==> config.mk <==
export PLATFORM = ihp-sg13g2
export DESIGN_NAME = channel_scan_mux
export DESIGN_NICKNAME = d
export VERILOG_FILES = /design/src/rtl/channel_scan_mux.sv
export SDC_FILE = /design/constraint.sdc
export NUM_CORES = 1
export LEC_CHECK = 0
export BUFFER_PORTS_ARGS = -buffer_cell sg13g2_buf_2
export CORE_ASPECT_RATIO = 1.2
export CORE_MARGIN = 35
export CORE_UTILIZATION = 40
export DETAILED_ROUTE_END_ITERATION = 10
export PLACE_DENSITY = 0.65
export SETUP_SLACK_MARGIN = 0.2
export SYNTH_ARGS = -nofsm -noshare
export SYNTH_HDL_FRONTEND = slang
export SYNTH_SLANG_ARGS = --single-unit
==> constraint.sdc <==
create_clock -name clk -period 2 [get_ports clk]
set_clock_uncertainty 0.05 [all_clocks]
set_input_delay 0.2 -clock clk [delete_from_list [all_inputs] [get_ports clk]]
set_output_delay 0.2 -clock clk [all_outputs]
set_load 0.01 [all_outputs]
==> src/rtl/channel_scan_mux.sv <==
// Registered N_CH x CH_W channel selector with manual and timed auto-scan modes.
// Feeds one held channel slice, its index and an update strobe to the display path.
module channel_scan_mux #(
    parameter int CH_W        = 8,
    parameter int N_CH        = 3,
    parameter int SCAN_PERIOD = 100_000_000,
    localparam int SEL_W      = (N_CH > 2) ? $clog2(N_CH) : 1,
    localparam int CNT_W      = (SCAN_PERIOD > 2) ? $clog2(SCAN_PERIOD) : 1
) (
    input  logic                   clk,
    input  logic                   reset,
    input  logic [N_CH*CH_W-1:0]   data_in,
    input  logic                   data_valid,
    input  logic [SEL_W-1:0]       sel,
    input  logic                   mode,
    input  logic                   freeze,
    output logic [CH_W-1:0]        channel_out,
    output logic [SEL_W-1:0]       channel_idx,
    output logic                   out_valid
);

    typedef enum logic {
        ST_MANUAL = 1'b0,
        ST_SCAN   = 1'b1
    } state_t;

    state_t                 r_state;
    state_t                 w_state_next;
    logic [CNT_W-1:0]       r_cnt;
    logic [CNT_W-1:0]       w_cnt_next;
    logic [SEL_W-1:0]       r_idx;
    logic [SEL_W-1:0]       w_idx_next;
    logic [SEL_W-1:0]       w_idx_wrap;
    logic [N_CH*CH_W-1:0]   r_hold;
    logic [N_CH*CH_W-1:0]   w_word;
    logic [CH_W-1:0]        r_out;
    logic                   r_out_valid;
    logic                   w_tick;

    function automatic logic in_range(input logic [SEL_W-1:0] idx);
        return ({1'b0, idx} < (SEL_W+1)'(N_CH));
    endfunction

    // Out-of-range manual indices map to channel 0 when scanning starts.
    function automatic logic [SEL_W-1:0] clamp_idx(input logic [SEL_W-1:0] idx);
        return in_range(idx) ? idx : '0;
    endfunction

    function automatic logic [CH_W-1:0] pick(input logic [N_CH*CH_W-1:0] word,
                                             input logic [SEL_W-1:0]     idx);
        logic [CH_W-1:0] slice;
        slice = '0;
        for (int k = 0; k < N_CH; k++) begin
            if (idx == SEL_W'(k)) begin
                slice = word[k*CH_W +: CH_W];
            end
        end
        return slice;
    endfunction

    assign w_word     = data_valid ? data_in : r_hold;
    assign w_tick     = (r_cnt == CNT_W'(SCAN_PERIOD - 1));
    assign w_idx_wrap = (r_idx == SEL_W'(N_CH - 1)) ? '0 : r_idx + 1'b1;

    always_ff @(posedge clk) begin
        if (reset) begin
            r_state <= ST_MANUAL;
        end else begin
            r_state <= w_state_next;
        end
    end

    always_comb begin
        w_state_next = r_state;
        case (r_state)
            ST_MANUAL: if (mode)  w_state_next = ST_SCAN;
            ST_SCAN:   if (!mode) w_state_next = ST_MANUAL;
            default:   w_state_next = ST_MANUAL;
        endcase
    end

    // Leaving scan takes priority over a period tick in the same cycle.
    always_comb begin
        w_idx_next = r_idx;
        w_cnt_next = '0;
        case (r_state)
            ST_MANUAL: begin
                w_idx_next = mode ? clamp_idx(sel) : sel;
            end
            ST_SCAN: begin
                if (!mode) begin
                    w_idx_next = sel;
                end else if (freeze) begin
                    w_cnt_next = r_cnt;
                end else if (w_tick) begin
                    w_idx_next = w_idx_wrap;
                end else begin
                    w_cnt_next = r_cnt + 1'b1;
                end
            end
            default: begin
                w_idx_next = '0;
            end
        endcase
    end

    always_ff @(posedge clk) begin
        if (reset) begin
            r_hold      <= '0;
            r_cnt       <= '0;
            r_idx       <= '0;
            r_out       <= '0;
            r_out_valid <= 1'b0;
        end else begin
            r_hold      <= w_word;
            r_cnt       <= w_cnt_next;
            r_idx       <= w_idx_next;
            r_out       <= pick(w_word, w_idx_next);
            r_out_valid <= data_valid | (w_idx_next != r_idx) | (w_state_next != r_state);
        end
    end

    assign channel_out = r_out;
    assign channel_idx = r_idx;
    assign out_valid   = r_out_valid;

endmodule
== Word-level counts from Yosys, hierarchy flattened ==
Cells that the tools add are included.

* Add/sub/neg operators: 2
* $lt $le $gt $ge: 1
* Equality and inequality tests: 6
* Mux-type cells: 13
* Bitwise operators: 4
* Reductions and logical operators: 2

{| class="wikitable"
|+ Operators by type and width
! cell !! count
|-
| 27-bit by 1-bit adder with 27-bit output (second input constant) || 1
|-
| 27-bit equality test (second input constant) || 1
|-
| 27-bit two-way mux || 1
|-
| 24-bit two-way mux || 1
|-
| 8-bit two-way mux || 3
|-
| 2-bit two-way mux || 6
|-
| 2-bit equality test (second input constant) || 2
|-
| 2-bit one-hot mux with 2 select lines || 1
|-
| 3-bit OR reduction || 1
|-
| 2-bit by 1-bit adder with 2-bit output (second input constant) || 1
|-
| 2-bit by 1-bit equality test with 1-bit output (second input constant) || 1
|-
| 2-bit logical NOT || 1
|-
| 2-bit < comparator (second input constant) || 1
|-
| 2-bit inequality test || 1
|-
| 1-bit inverter || 2
|-
| 1-bit OR || 2
|-
| 1-bit two-way mux || 1
|-
| 1-bit inequality test || 1
|}

* Register bits after elaboration: 63
* Bits of input ports: 31
* Word-level logic and storage cells: 34

== Logic depth before layout (Yosys ltp) ==
Gate-level depths: netlist of run 1.

* Depth after elaboration: 10
* Depth in mapped cells: 7

== Worst setup path before layout of run 1 ==
Ideal clock, no wire load.

* Kind: register -> register
* Start point: reg r_cnt[0]
* End point: reg r_out[6], in the netlist channel_out[6]
* Data arrival time: 1.490 ns
* Slack: 0.343 ns
* Stages on the path, launching flop included: 8
* Buffers on the path: 0
* Clock period less this slack: 1.657 ns
* Cell sequence: dfrbpq_1 nor2b_2 nand4_1 nor4_2 mux2_2 a221oi_1 and2_1 a21o_1

* Word-level cells in the longest chain between the ends: 9
* Elaborated cells on any way between the ends: 11
* Classes of those cells: 3 x eq/ne; 7 x mux; 1 x reduce/logical

{| class="wikitable"
|+ Ends and longest elaborated chain
! item !! RTL line !! source
|-
| from (decl) || 29 || <nowiki>logic [CNT_W-1:0] r_cnt;</nowiki>
|-
| from (signal assigned) || 116 || <nowiki>r_cnt <= w_cnt_next;</nowiki>
|-
| 27-bit equality test (*) || 62 || <nowiki>assign w_tick = (r_cnt == CNT_W'(SCAN_PERIOD - 1));</nowiki>
|-
| 2-bit two-way mux (*) || 95 || <nowiki>end else if (w_tick) begin</nowiki>
|-
| 2-bit two-way mux (*) || 93 || <nowiki>end else if (freeze) begin</nowiki>
|-
| 2-bit two-way mux (*) || 91 || <nowiki>if (!mode) begin</nowiki>
|-
| 2-bit one-hot mux with 2 select lines (*) || 86 || <nowiki>case (r_state)</nowiki>
|-
| 2-bit logical NOT || 54 || <nowiki>if (idx == SEL_W'(k)) begin</nowiki>
|-
| 8-bit two-way mux (2 in a row) || 54 ||
|-
| 8-bit two-way mux (*) || 54 ||
|-
| to (signal assigned) || 118 || <nowiki>r_out <= pick(w_word, w_idx_next);</nowiki>
|-
| to (decl) || 36 || <nowiki>logic [CH_W-1:0] r_out;</nowiki>
|}

Mark *: on every way between the ends. The rest lies on a longest branch, timed or not.
A chain may end at the register's enable or synchronous reset.

== Worst setup path in the final report of run 1 ==
* Start point: reg r_cnt[9]
* End point: reg r_out[1], in the netlist channel_out[1]

Same word-level chain as after synthesis.

==> results of run 1 <==
[synthesized netlist by cell type, types with 3 or more instances]
library cell,count,area share
sg13g2_nor2_1,31,0.040
sg13g2_and4_1,3,0.0078
sg13g2_mux4_1,7,0.048
sg13g2_nand2_1,59,0.077
sg13g2_nand4_1,11,0.021
sg13g2_nand3_1,10,0.016
sg13g2_buf_1,10,0.013
sg13g2_nor3_1,5,0.0081
sg13g2_dfrbpq_1,63,0.55
sg13g2_a21oi_1,27,0.044
sg13g2_xnor2_1,12,0.031
sg13g2_nor2b_1,4,0.0065
sg13g2_inv_1,3,0.0029
sg13g2_xor2_1,14,0.036
sg13g2_a21o_1,7,0.016
sg13g2_and2_1,12,0.020
[cells by family (layout without fill, tap and decap cells)]
family,Yosys count,in the layout,share of synthesized area
muxes,11,11,0.06154
AOI/OAI and AO/OA,38,38,0.06838
and+or+nand+nor,150,150,0.2312
DFF,63,63,0.5539
other,1,63,0.001303
xor gates and xnor gates,26,26,0.06773
buffers and inverters,13,95,0.01596
[layout make-up]
type,instances,area share
sequential,63,0.4373
multi-input combinational,225,0.3384
timing repair buffer,74,0.1010
tie,63,0.06475
clock buffer,17,0.05550
inverter,3,0.002312
clock inverter,1,0.0007708
[worst max-delay path, cell delays in order (launching register included)]
cell	delay, ns
sg13g2_dfrbpq_1	0.22
sg13g2_nor4_1	0.18
sg13g2_nand4_1	0.19
sg13g2_nor4_2	0.22
sg13g2_mux2_2	0.26
sg13g2_a221oi_1	0.16
sg13g2_buf_2	0.16
sg13g2_and2_1	0.10
sg13g2_a21o_1	0.07
[flip-flops by register name, indices dropped and copies added, names as in the netlist]
signal	cells
r_state	1
out_valid	1
channel_out	8
r_cnt	27
channel_idx	2
r_hold	24
[power by group through the flow]
stage               Sequential [uW]  Combinational (uW)  Clock [uW]
floorplan                      1780                85.9           0
global placement               1780                 148           0
detailed placement             1780                 151           0
CTS                            1760                 161         974
global route                   1770                 183        1020
finish                         1760                 164         946
[routing by layer]
metal   up-vias  GRT usage  wire length, um
Metal5        -          0                0
Metal3       11    0.06216             4134
Metal1     1317          -                -
Metal2     1018     0.1024             5881
Metal4        0          0               42
[path summary, 6_finish.rpt]
check | slack (ns) | cells after the start | startpoint | endpoint
worst min-delay path | 0.01 | 3 | data_in[14] | r_hold[14]
worst max-delay path | 0.27 | 8 | r_cnt[9] | channel_out[1]
worst max register to register | 0.27 | 8 | r_cnt[9] | channel_out[1]
worst min register to register | 0.25 | 2 | r_hold[6] | r_hold[6]
[metrics by stage]
step	worst slack, ns	hold WS, ns	instance area [um2]	utilization
6_report	0.2745	0.01279	7062	0.5265
5_1_grt	0.1504	0.0002140	7062	0.5265
4_1_cts	0.2071	0.0002215	7004	0.5222
3_5_place_dp	0.1709	0.2465	6461	0.4817
3_3_place_gp	0.2216	0.2408	6461	0.4817
2_1_floorplan	0.3425	0.2269	6022	-
[timing repair]
item	4_1_cts	5_1_grt
setup buffers	2	3
endpoints found under the hold margin	8	1
hold buffers	8	1
gates resized for setup	0	4
pin swaps	1	4
endpoints found under the setup margin	5	8
==> summary.md, run 1 <==
| Metric | Value |
|---|---|
| Clock Power Share | `0.329` |
| IO Count | `42` |
| Detail-routed net length per standard cell | `between 20 and 25 um` |
| CTS tree | `done` |
| Clock net sink count | `63` |
| Area of the mapped netlist | `between 5000 and 6000 um2` |
| Residual antenna-violating net count after detailed routing | `0` |
| Number of DRC markers after the initial detailed-route iteration | `122` |
| Post-synthesis register bit count | `63` |
| Number of max-fanout violations in the final report | `1` |
| Synth warn | `1` |
| Number of global-route vias before repair | `2,506` |
| Width of the die | `around 180 um` |
| Total setup violations reported at the end of the flow | `0` |
| Floorplan die height | `around 200 um` |
| Total internal power | `~2400 uW` |
| Unrepaired setup endpoints after global routing | `no` |
| Maximum number of pins on one net before global-route repair | `17` |
| Fraction of final layout cells sized beyond drive strength 1 | `0.1592` |
| Mean instance size in the synthesized netlist | `around 18 um2` |
| HPWL Detailed | `7814 um` |
| Slew @ Worst Pin | `between 0.3 and 0.4 ns` |
| Final-report max-slew violation count | `0` |
| Critical path data arrival time | `between 1.5 and 2 ns` |
| Final Cycle Share | `0.8628` |
| Number of H-tree levels | `4` |
| Static Leakage | `approximately 0.43 uW` |
| Most used flip-flop cell after synthesis | `sg13g2_dfrbpq_1` |
| Via-per-instance ratio | `between 5 and 6` |
| Failing checks | `fanout limit` |
| Via total after detailed routing | `2,346` |
| Tap cells | `0` |
| Max cap viols | `0` |
| Leftover overflow at the end of global routing | `0` |
| Detailed Routing Iterations Pass 1 | `4` |
| Total global routing track utilization | `0.04010` |
| Routed wire length | `between 10,000 and 15,000 um` |
| Synth Instances | `just over 300` |
| Core region area | `13,410 um2` |
| Switching portion of total power | `0.1523` |
| Sequential-to-total area share from yosys stat | `0.5539` |
| RD Place Congestion | `~0.50` |
| Total power | `between 2000 and 3000 uW` |
| Relative contribution of sequential cells to total power | `0.614` |
| Master cell of the clock root buffer | `sg13g2_buf_4` |
| Type of destination of the critical path | `flip-flop` |
| Sw Pwr | `around 440 uW` |
| Remaining routing DRC violations | `0` |
| Number of hold-slack violations in the final timing report | `0` |
| Register clock-pin slew on the reported worst setup and hold paths | `0.03 ns` |
| Sequential standard cell area | `slightly above 3000 um2` |
| Startpoint type of the worst setup path | `flip-flop` |
| Area growth syn-to-layout | `26.73%` |
| Die outline area | `between 30,000 and 40,000 um2` |
| Setup TNS | `0 ns` |
| Antenna cell count | `0` |
| Placed Cells incl. Taps | `414` |
| Setup CP Type | `reg2reg` |
| Most common library cell in the layout ignoring fill and taps | `sg13g2_tiehi` |
| Run status | `finished with violations` |
| Period minus WS final | `about 1.7 ns` |
| Clock latency of the later-clocked register in the worst-skew pair | `~0.33 ns` |
| Power density over cell area | `~410 nW/um2` |
| Data required time at the worst endpoint | `between 2 and 2.5 ns` |
| Maximum fanout encountered on the critical timing path | `7` |
| Wire length of the first global-routing pass | `roughly 16,000 um` |
| Highest-count cells in the layout ignoring fill and taps | `sg13g2_tiehi (63), sg13g2_dfrbpq_1 (62), sg13g2_nand2_1 (59), sg13g2_buf_2 (43), sg13g2_nor2_1 (31)` |
| PortBufs | `41` |
| Multi-input gate area in the final layout | `approximately 2400 um2` |
| Fill cells | `slightly below 800` |
| Placement row count | `33` |
| Effective utilization at floorplan | `0.4154` |
| Kind of path behind the tightest hold check | `in2reg` |
| CTS Buf Count | `17` |
| Max frequency | `roughly 580 MHz` |
| Fraction of power consumed by combinational cells | `0.057` |
| Number of antenna violations at the first check in global routing | `0` |
| # nets final | `between 400 and 500` |
| Maximum clock path buffer count | `2` |
| Final Instance Count excl. Fillers | `roughly 450` |
| Netlist cell types | `33` |
| Largest vdd supply drop | `just under 0.004 V` |
| Relative slew slack | `0.8692` |
Note: power is estimated with default switching activity, not from simulation.
==> run 2: changes to the inputs <==
- clock period: 2 -> 2.09 ns (I/O delays scaled with it)
==> run 2 against run 1 <==
The run still ends with fanout limit unresolved. Sequential cell count did not move. Cell area fell by 1.3%. Register-to-register slack gained 0.08 ns. Sequential power shrank 4%. Largest cell class unchanged.
==> summary.md, run 2 (synthesis gave the netlist of run 1 again) <==
| Metric | Value |
|---|---|
| Run status | `finished with violations (unchanged)` |
| Failing checks | `fanout limit (unchanged)` |
| Core region area | `13,410 um2 (unchanged)` |
| Origin of the critical flop-to-flop path | `r_cnt[9] (unchanged)` |
| Routed wire length | `10,070 um (was 10,060 um)` |
| Max frequency | `576.2 MHz (was 579.5 MHz)` |
| Master cell of the clock root buffer | `sg13g2_buf_4 (unchanged)` |
| Worst setup path startpoint | `r_cnt[9] (unchanged)` |
| Floorplan die height | `199.3 um (unchanged)` |
| Placed Area | `6447 um2 (was 6461 um2)` |
| Slew @ Worst Pin | `0.2903 ns (was 0.3279 ns)` |
| Period minus WS final | `1.736 ns (was 1.726 ns)` |
| Number of hold-slack violations in the final timing report | `0 (unchanged)` |
| Number of antenna violations at the first check in global routing | `0 (unchanged)` |
| Unrepaired setup endpoints after global routing | `no (unchanged)` |
| Reg-to-reg setup timing slack | `0.35 ns (was 0.27 ns)` |
| PortBufs | `41 (unchanged)` |
| Tap cells | `0 (unchanged)` |
| Maximum clock path buffer count | `2 (unchanged)` |
| Total global routing track utilization | `0.04029 (was 0.04010)` |
| Relative slew slack | `0.8842 (was 0.8692)` |
| Wire length of the first global-routing pass | `15,730 um (was 15,770 um)` |
| Number of H-tree levels | `4 (unchanged)` |
| HPWL Detailed | `7842 um (was 7814 um)` |
| Area growth syn-to-layout | `25.07% (was 26.73%)` |
| Worst flop-to-flop path endpoint | `channel_out[2] (was channel_out[1])` |
| Max cap viols | `0 (unchanged)` |
| Maximum number of pins on one net before global-route repair | `17 (unchanged)` |
| Sw Pwr | `420.6 uW (was 437.9 uW)` |
| Final Cycle Share | `0.8304 (was 0.8628)` |
| Residual antenna-violating net count after detailed routing | `0 (unchanged)` |
| Number of DRC markers after the initial detailed-route iteration | `131 (was 122)` |
| Largest register by flop count | `r_cnt (unchanged)` |
| Switching portion of total power | `0.1531 (was 0.1523)` |
| Kind of path behind the tightest hold check | `in2reg (unchanged)` |
| Startpoint type of the worst setup path | `flip-flop (unchanged)` |
| Width of the die | `177.7 um (unchanged)` |
| Fraction of final layout cells sized beyond drive strength 1 | `0.1595 (was 0.1592)` |
| Detail-routed net length per standard cell | `22.93 um (was 22.55 um)` |
| Number of flip-flops under the largest register name | `27 (unchanged)` |
| CTS Buf Count | `17 (unchanged)` |
| Effective utilization at floorplan | `0.4154 (unchanged)` |
| Setup TNS | `0 ns (unchanged)` |
| Static Leakage | `0.4310 uW (was 0.4262 uW)` |
| Via total after detailed routing | `2,314 (was 2,346)` |
| Power density over cell area | `394.2 nW/um2 (was 407.1 nW/um2)` |
| Relative contribution of sequential cells to total power | `0.615 (was 0.614)` |
| RD Place Congestion | `0.5013 (was 0.4952)` |
| Clock latency of the later-clocked register in the worst-skew pair | `0.33 ns (about the same)` |
| Die outline area | `35,420 um2 (unchanged)` |
| Worst setup path endpoint | `channel_out[2] (was channel_out[1])` |
| Area of all placed cells without fillers | `6969 um2 (was 7062 um2)` |
| Final Util | `0.5196 (was 0.5265)` |
| Remaining routing DRC violations | `0 (unchanged)` |
| IO Count | `42 (unchanged)` |
| Antenna cell count | `0 (unchanged)` |
| Setup CP Type | `reg2reg (unchanged)` |
| Worst-case reg-to-reg path depth | `8 (unchanged)` |
| Final-report max-slew violation count | `0 (unchanged)` |
| Via-per-instance ratio | `5.271 (was 5.260)` |
| Data required time at the worst endpoint | `2.26 ns (was 2.16 ns)` |
| Total internal power | `2326 uW (was 2436 uW)` |
| Type of destination of the critical path | `flip-flop (unchanged)` |
| Largest vdd supply drop | `0.004063 V (was 0.003906 V)` |
| Register clock-pin slew on the reported worst setup and hold paths | `0.03 ns (about the same)` |
| Fraction of power consumed by combinational cells | `0.054 (was 0.057)` |
| Detailed Routing Iterations Pass 1 | `4 (unchanged)` |
| # nets final | `471 (was 478)` |
| CTS tree | `done (unchanged)` |
| Highest-count cells in the layout ignoring fill and taps | `sg13g2_dfrbpq_1 (63), sg13g2_tiehi (63), sg13g2_nand2_1 (59), sg13g2_buf_2 (42), sg13g2_nor2_1 (31) (was sg13g2_tiehi (63), sg13g2_dfrbpq_1 (62), sg13g2_nand2_1 (59), sg13g2_buf_2 (43), sg13g2_nor2_1 (31))` |
| Final Instance Count excl. Fillers | `439 (was 446)` |
| Hold slack final | `0.01674 ns (was 0.01279 ns)` |
| Number of global-route vias before repair | `2,482 (was 2,506)` |
| Clock net sink count | `63 (unchanged)` |
| Number of max-fanout violations in the final report | `1 (unchanged)` |
| Total setup violations reported at the end of the flow | `0 (unchanged)` |
| Placed Cells incl. Taps | `412 (was 414)` |
| Maximum fanout encountered on the critical timing path | `8 (was 7)` |
| Leftover overflow at the end of global routing | `0 (unchanged)` |
| Clock Power Share | `0.331 (was 0.329)` |
| Critical path data arrival time | `1.90 ns (was 1.88 ns)` |
| Placement row count | `33 (unchanged)` |
[run 2: routing by layer]
| metal | vias to the layer above | share of wire | wire length [um] | GRT usage |
|---|---|---|---|---|
| Metal5 | - | 0.00040 | 4 | 0 |
| Metal3 | 23 | 0.41 | 4171 | 0.06068 |
| Metal2 | 989 | 0.58 | 5821 | 0.1051 |
| Metal1 | 1300 | - | - | - |
| Metal4 | 2 | 0.0067 | 67 | 0 |
[run 2: layout make-up]
| type | count | area [um2] |
|---|---|---|
| multi-input combinational | 225 | 2390 |
| fill | 779 | 6443 |
| tie | 63 | 457.2 |
| clock inverter | 1 | 5.443 |
| clock buffer | 17 | 391.9 |
| inverter | 3 | 16.33 |
| timing repair buffer | 67 | 622.3 |
| sequential | 63 | 3086 |
[run 2: worst min path at each step]
stage                      startpoint          to  slack [ns]  cells after the start
after global routing      data_in[10]  r_hold[10]       -0.01                      3
after floorplan              r_cnt[0]    r_cnt[0]        0.23                      2
after CTS                  data_in[0]   r_hold[0]       0.004                      3
final                      data_in[9]   r_hold[9]        0.02                      3
after global placement      r_hold[6]   r_hold[6]        0.24                      2
after detailed placement     r_cnt[0]    r_cnt[0]        0.24                      2
[run 2: timing repair]
item	in CTS	in global routing
gates resized for setup	0	2
setup buffers	0	4
hold endpoints to repair	5	1
hold buffers	4	1
setup endpoints to repair	0	8
[run 2: critical path, cell delays in order (launching register included)]
cell             delay [ns]
sg13g2_dfrbpq_1        0.22
sg13g2_nor4_1          0.17
sg13g2_nand4_1         0.17
sg13g2_nor4_2          0.28
sg13g2_mux2_2          0.24
sg13g2_a21oi_2         0.07
sg13g2_buf_4           0.14
sg13g2_mux4_1          0.15
sg13g2_a21o_1          0.12
[run 2: power by group through the flow]
stage / Sequential [uW] / Combinational, uW / Clock, uW
global placement: 1700 / 141 / 0
detailed placement: 1700 / 143 / 0
global route: 1690 / 167 / 988
CTS: 1690 / 148 / 931
finish: 1690 / 149 / 910
floorplan: 1700 / 82.2 / 0
[run 2: metrics by stage]
| stage | power [uW] | setup slack (ns) |
|---|---|---|
| floorplan | 1786 | 0.4325 |
| global placement | 1845 | 0.2398 |
| detailed placement | 1847 | 0.1692 |
| CTS | 2767 | 0.2026 |
| global route | 2844 | 0.2192 |
| finish | 2748 | 0.3545 |
==> run 3: changes to the inputs <==
- clock period: 2.09 -> 1.68 ns (I/O delays scaled with it)
==> run 3 against run 2 <==
The flow still finishes with violations (fanout limit). Clock power increased by 24%. Non-clock buffer count grew 61. Register-to-register slack worse by 0.34 ns. Count of clock-buffer cells in the layout stayed put. Sequential share of layout area decreased by 4.0 points. Setup slack worse by 0.34 ns. Combinational power up 49%. Via count rose by 9.4%. Sequential power up 24%. Die area stayed put. Maximum frequency is 4.3% higher. Total power increased by 26%. Critical endpoint is now channel_idx[0].
==> summary.md, run 3 (synthesis gave the netlist of run 1 again) <==
| Metric | Value |
|---|---|
| CTS tree | `done (unchanged)` |
| Number of antenna violations at the first check in global routing | `0 (unchanged)` |
| Run status | `finished with violations (unchanged)` |
| Busiest layer in global routing | `Metal2 (unchanged)` |
| Largest register by flop count | `r_cnt (unchanged)` |
| Maximum number of pins on one net before global-route repair | `17 (unchanged)` |
| Count of buffering cells on the critical path with inverters included | `7 (was 1)` |
| Residual antenna-violating net count after detailed routing | `0 (unchanged)` |
| CTS Buf Count | `17 (unchanged)` |
| Metal2 Resource Use GR | `0.1085 (was 0.1051)` |
| Maximum fanout encountered on the critical timing path | `4 (was 8)` |
| GR Layer Usage Metal4 | `0 (unchanged)` |
| Maximum clock path buffer count | `2 (unchanged)` |
| Antenna cell count | `0 (unchanged)` |
| Type of destination of the critical path | `flip-flop (unchanged)` |
| Via-per-instance ratio | `5.062 (was 5.271)` |
| Effective utilization at floorplan | `0.4154 (unchanged)` |
| Area growth syn-to-layout | `37.77% (was 25.07%)` |
| Number of global-route vias before repair | `2,645 (was 2,482)` |
| Detail-routed net length per standard cell | `21.55 um (was 22.93 um)` |
| Max stage delay cell, worst path | `sg13g2_mux2_2 (was sg13g2_nor4_2)` |
| Remaining routing DRC violations | `0 (unchanged)` |
| CP max stage delay | `0.20 ns (was 0.28 ns)` |
| Setup CP Type | `reg2reg (unchanged)` |
| Total stage count of the critical path | `13 (was 8)` |
| Most common library cell in the layout ignoring fill and taps | `sg13g2_tiehi` |
| Placed Cells incl. Taps | `434 (was 412)` |
| Highest-count cells in the layout ignoring fill and taps | `sg13g2_tiehi (63), sg13g2_dfrbpq_1 (59), sg13g2_nand2_1 (58), sg13g2_buf_1 (51), sg13g2_buf_2 (49) (was sg13g2_dfrbpq_1 (63), sg13g2_tiehi (63), sg13g2_nand2_1 (59), sg13g2_buf_2 (42), sg13g2_nor2_1 (31))` |
| Clock latency of the later-clocked register in the worst-skew pair | `0.33 ns (about the same)` |
| List of cells traversed by the critical path | `and2_1, nand4_1, buf_2, nor4_2, buf_2, mux2_2, a21oi_2, buf_1, buf_1, buf_1, buf_1, buf_1, nor2_1 (was nor4_1, nand4_1, nor4_2, mux2_2, a21oi_2, buf_4, mux4_1, a21o_1)` |
| Via total after detailed routing | `2,531 (was 2,314)` |
| WL Metal2 | `6560 um (was 5821 um)` |
| Number of H-tree levels | `4 (unchanged)` |
| Width of the die | `177.7 um (unchanged)` |
| Number of flip-flops under the largest register name | `27 (unchanged)` |
| Startpoint type of the worst setup path | `flip-flop (unchanged)` |
| Critical path data arrival time | `1.82 ns (was 1.90 ns)` |
| Unrepaired setup endpoints after global routing | `yes (was no)` |
| Static Leakage | `0.4017 uW (was 0.4310 uW)` |
| Master cell of the clock root buffer | `sg13g2_buf_4 (unchanged)` |
| Clock net sink count | `63 (unchanged)` |
| HPWL Detailed | `7962 um (was 7842 um)` |
| Die outline area | `35,420 um2 (unchanged)` |
| Wire length of the first global-routing pass | `16,410 um (was 15,730 um)` |
| Data required time at the worst endpoint | `1.84 ns (was 2.26 ns)` |
| Number of hold-slack violations in the final timing report | `0 (unchanged)` |
| Final Util | `0.5724 (was 0.5196)` |
| Total global routing track utilization | `0.04137 (was 0.04029)` |
| Leftover overflow at the end of global routing | `0 (unchanged)` |
| Max frequency | `601.0 MHz (was 576.2 MHz)` |
| Kind of path behind the tightest hold check | `in2reg (unchanged)` |
| Final Cycle Share | `0.9904 (was 0.8304)` |
| Hold slack final | `0.02066 ns (was 0.01674 ns)` |
| Final-report max-slew violation count | `0 (unchanged)` |
| Period minus WS final | `1.664 ns (was 1.736 ns)` |
| Max cap viols | `0 (unchanged)` |
| PortBufs | `41 (unchanged)` |
| Largest vdd supply drop | `0.007325 V (was 0.004063 V)` |
| Slew @ Worst Pin | `0.2236 ns (was 0.2903 ns)` |
| Register clock-pin slew on the reported worst setup and hold paths | `0.03 ns (about the same)` |
| Relative slew slack | `0.9108 (was 0.8842)` |
| Total power | `3451 uW (was 2748 uW)` |
| # nets final | `532 (was 471)` |
| Core region area | `13,410 um2 (unchanged)` |
| Fraction of final layout cells sized beyond drive strength 1 | `0.1780 (was 0.1595)` |
| Metal4 wire length | `161 um (was 67 um)` |
| Detailed Routing Iterations Pass 1 | `4 (unchanged)` |
| Number of cells on the worst hold path | `3 (unchanged)` |
| Number of DRC markers after the initial detailed-route iteration | `128 (was 131)` |
| Failing checks | `fanout limit (unchanged)` |
| Total setup violations reported at the end of the flow | `0 (unchanged)` |
| Cell occurring most often along the worst timing path | `sg13g2_buf_1` |
| Number of max-fanout violations in the final report | `1 (unchanged)` |
| RD Place Congestion | `0.4963 (was 0.5013)` |
| Routed wire length | `10,780 um (was 10,070 um)` |
| Power density over cell area | `449.6 nW/um2 (was 394.2 nW/um2)` |
| Tap cells | `0 (unchanged)` |
| Worst-case reg-to-reg path depth | `13 (was 8)` |
| Delay-heaviest family, CP | `buffers and inverters (was simple AND/OR/NAND/NOR gates)` |
| IO Count | `42 (unchanged)` |
| Placement row count | `33 (unchanged)` |
| Metal3 capacity usage during global routing | `0.06186 (was 0.06068)` |
| Metal3 wirelength from detailed routing | `4054 um (was 4171 um)` |
| Final Instance Count excl. Fillers | `500 (was 439)` |
| Floorplan die height | `199.3 um (unchanged)` |
## run 3: layout make-up
class | count | area (um2)
fill | 732 | 5735
sequential | 63 | 3094
multi-input combinational | 225 | 2428
timing repair buffer | 128 | 1285
tie | 63 | 457.2
clock buffer | 17 | 391.9
inverter | 3 | 16.33
clock inverter | 1 | 5.443
## run 3: path summary, 6_finish.rpt
path / endpoint / slack (ns) / from
max: channel_idx[0] / 0.02 / r_cnt[3]
min: r_hold[19] / 0.02 / data_in[19]
max reg2reg: channel_idx[0] / 0.02 / r_cnt[3]
min reg2reg: r_hold[6] / 0.26 / r_hold[6]
## run 3: power breakdown
group | internal [uW] | switching, uW
clock network | 717 | 411
logic | 120 | 102
registers | 2090 | 13.5
## run 3: metrics by stage
stage / cell area (um2) / setup WS, ns / setup TNS [ns]
floorplan: 6022 / 0.07722 / 0
global placement: 6630 / 0.02825 / 0
detailed placement: 6630 / -0.002324 / -0.003908
CTS: 7579 / 0.06961 / 0
global route: 7677 / -0.06899 / -0.5288
finish: 7677 / 0.01621 / 0
## run 3: worst min-delay path: stages
cell	delay (ns)
sg13g2_buf_2	0.06
sg13g2_nand2_1	0.05
sg13g2_a21oi_1	0.08
## run 3: repair_timing
| action | CTS | global route |
|---|---|---|
| pin swaps | 7 | 20 |
| setup buffers | 15 | 8 |
| endpoints found under the hold margin | 25 | 0 |
| hold buffers | 25 | 0 |
| gates resized for setup | 4 | 13 |
| setup endpoints to repair | 14 | 21 |
## run 3: routing by layer
layer   share of wire  vias up
Metal1              -     1426
Metal2           0.61     1074
Metal3           0.38       31
Metal4          0.015        0
Metal5              0        -
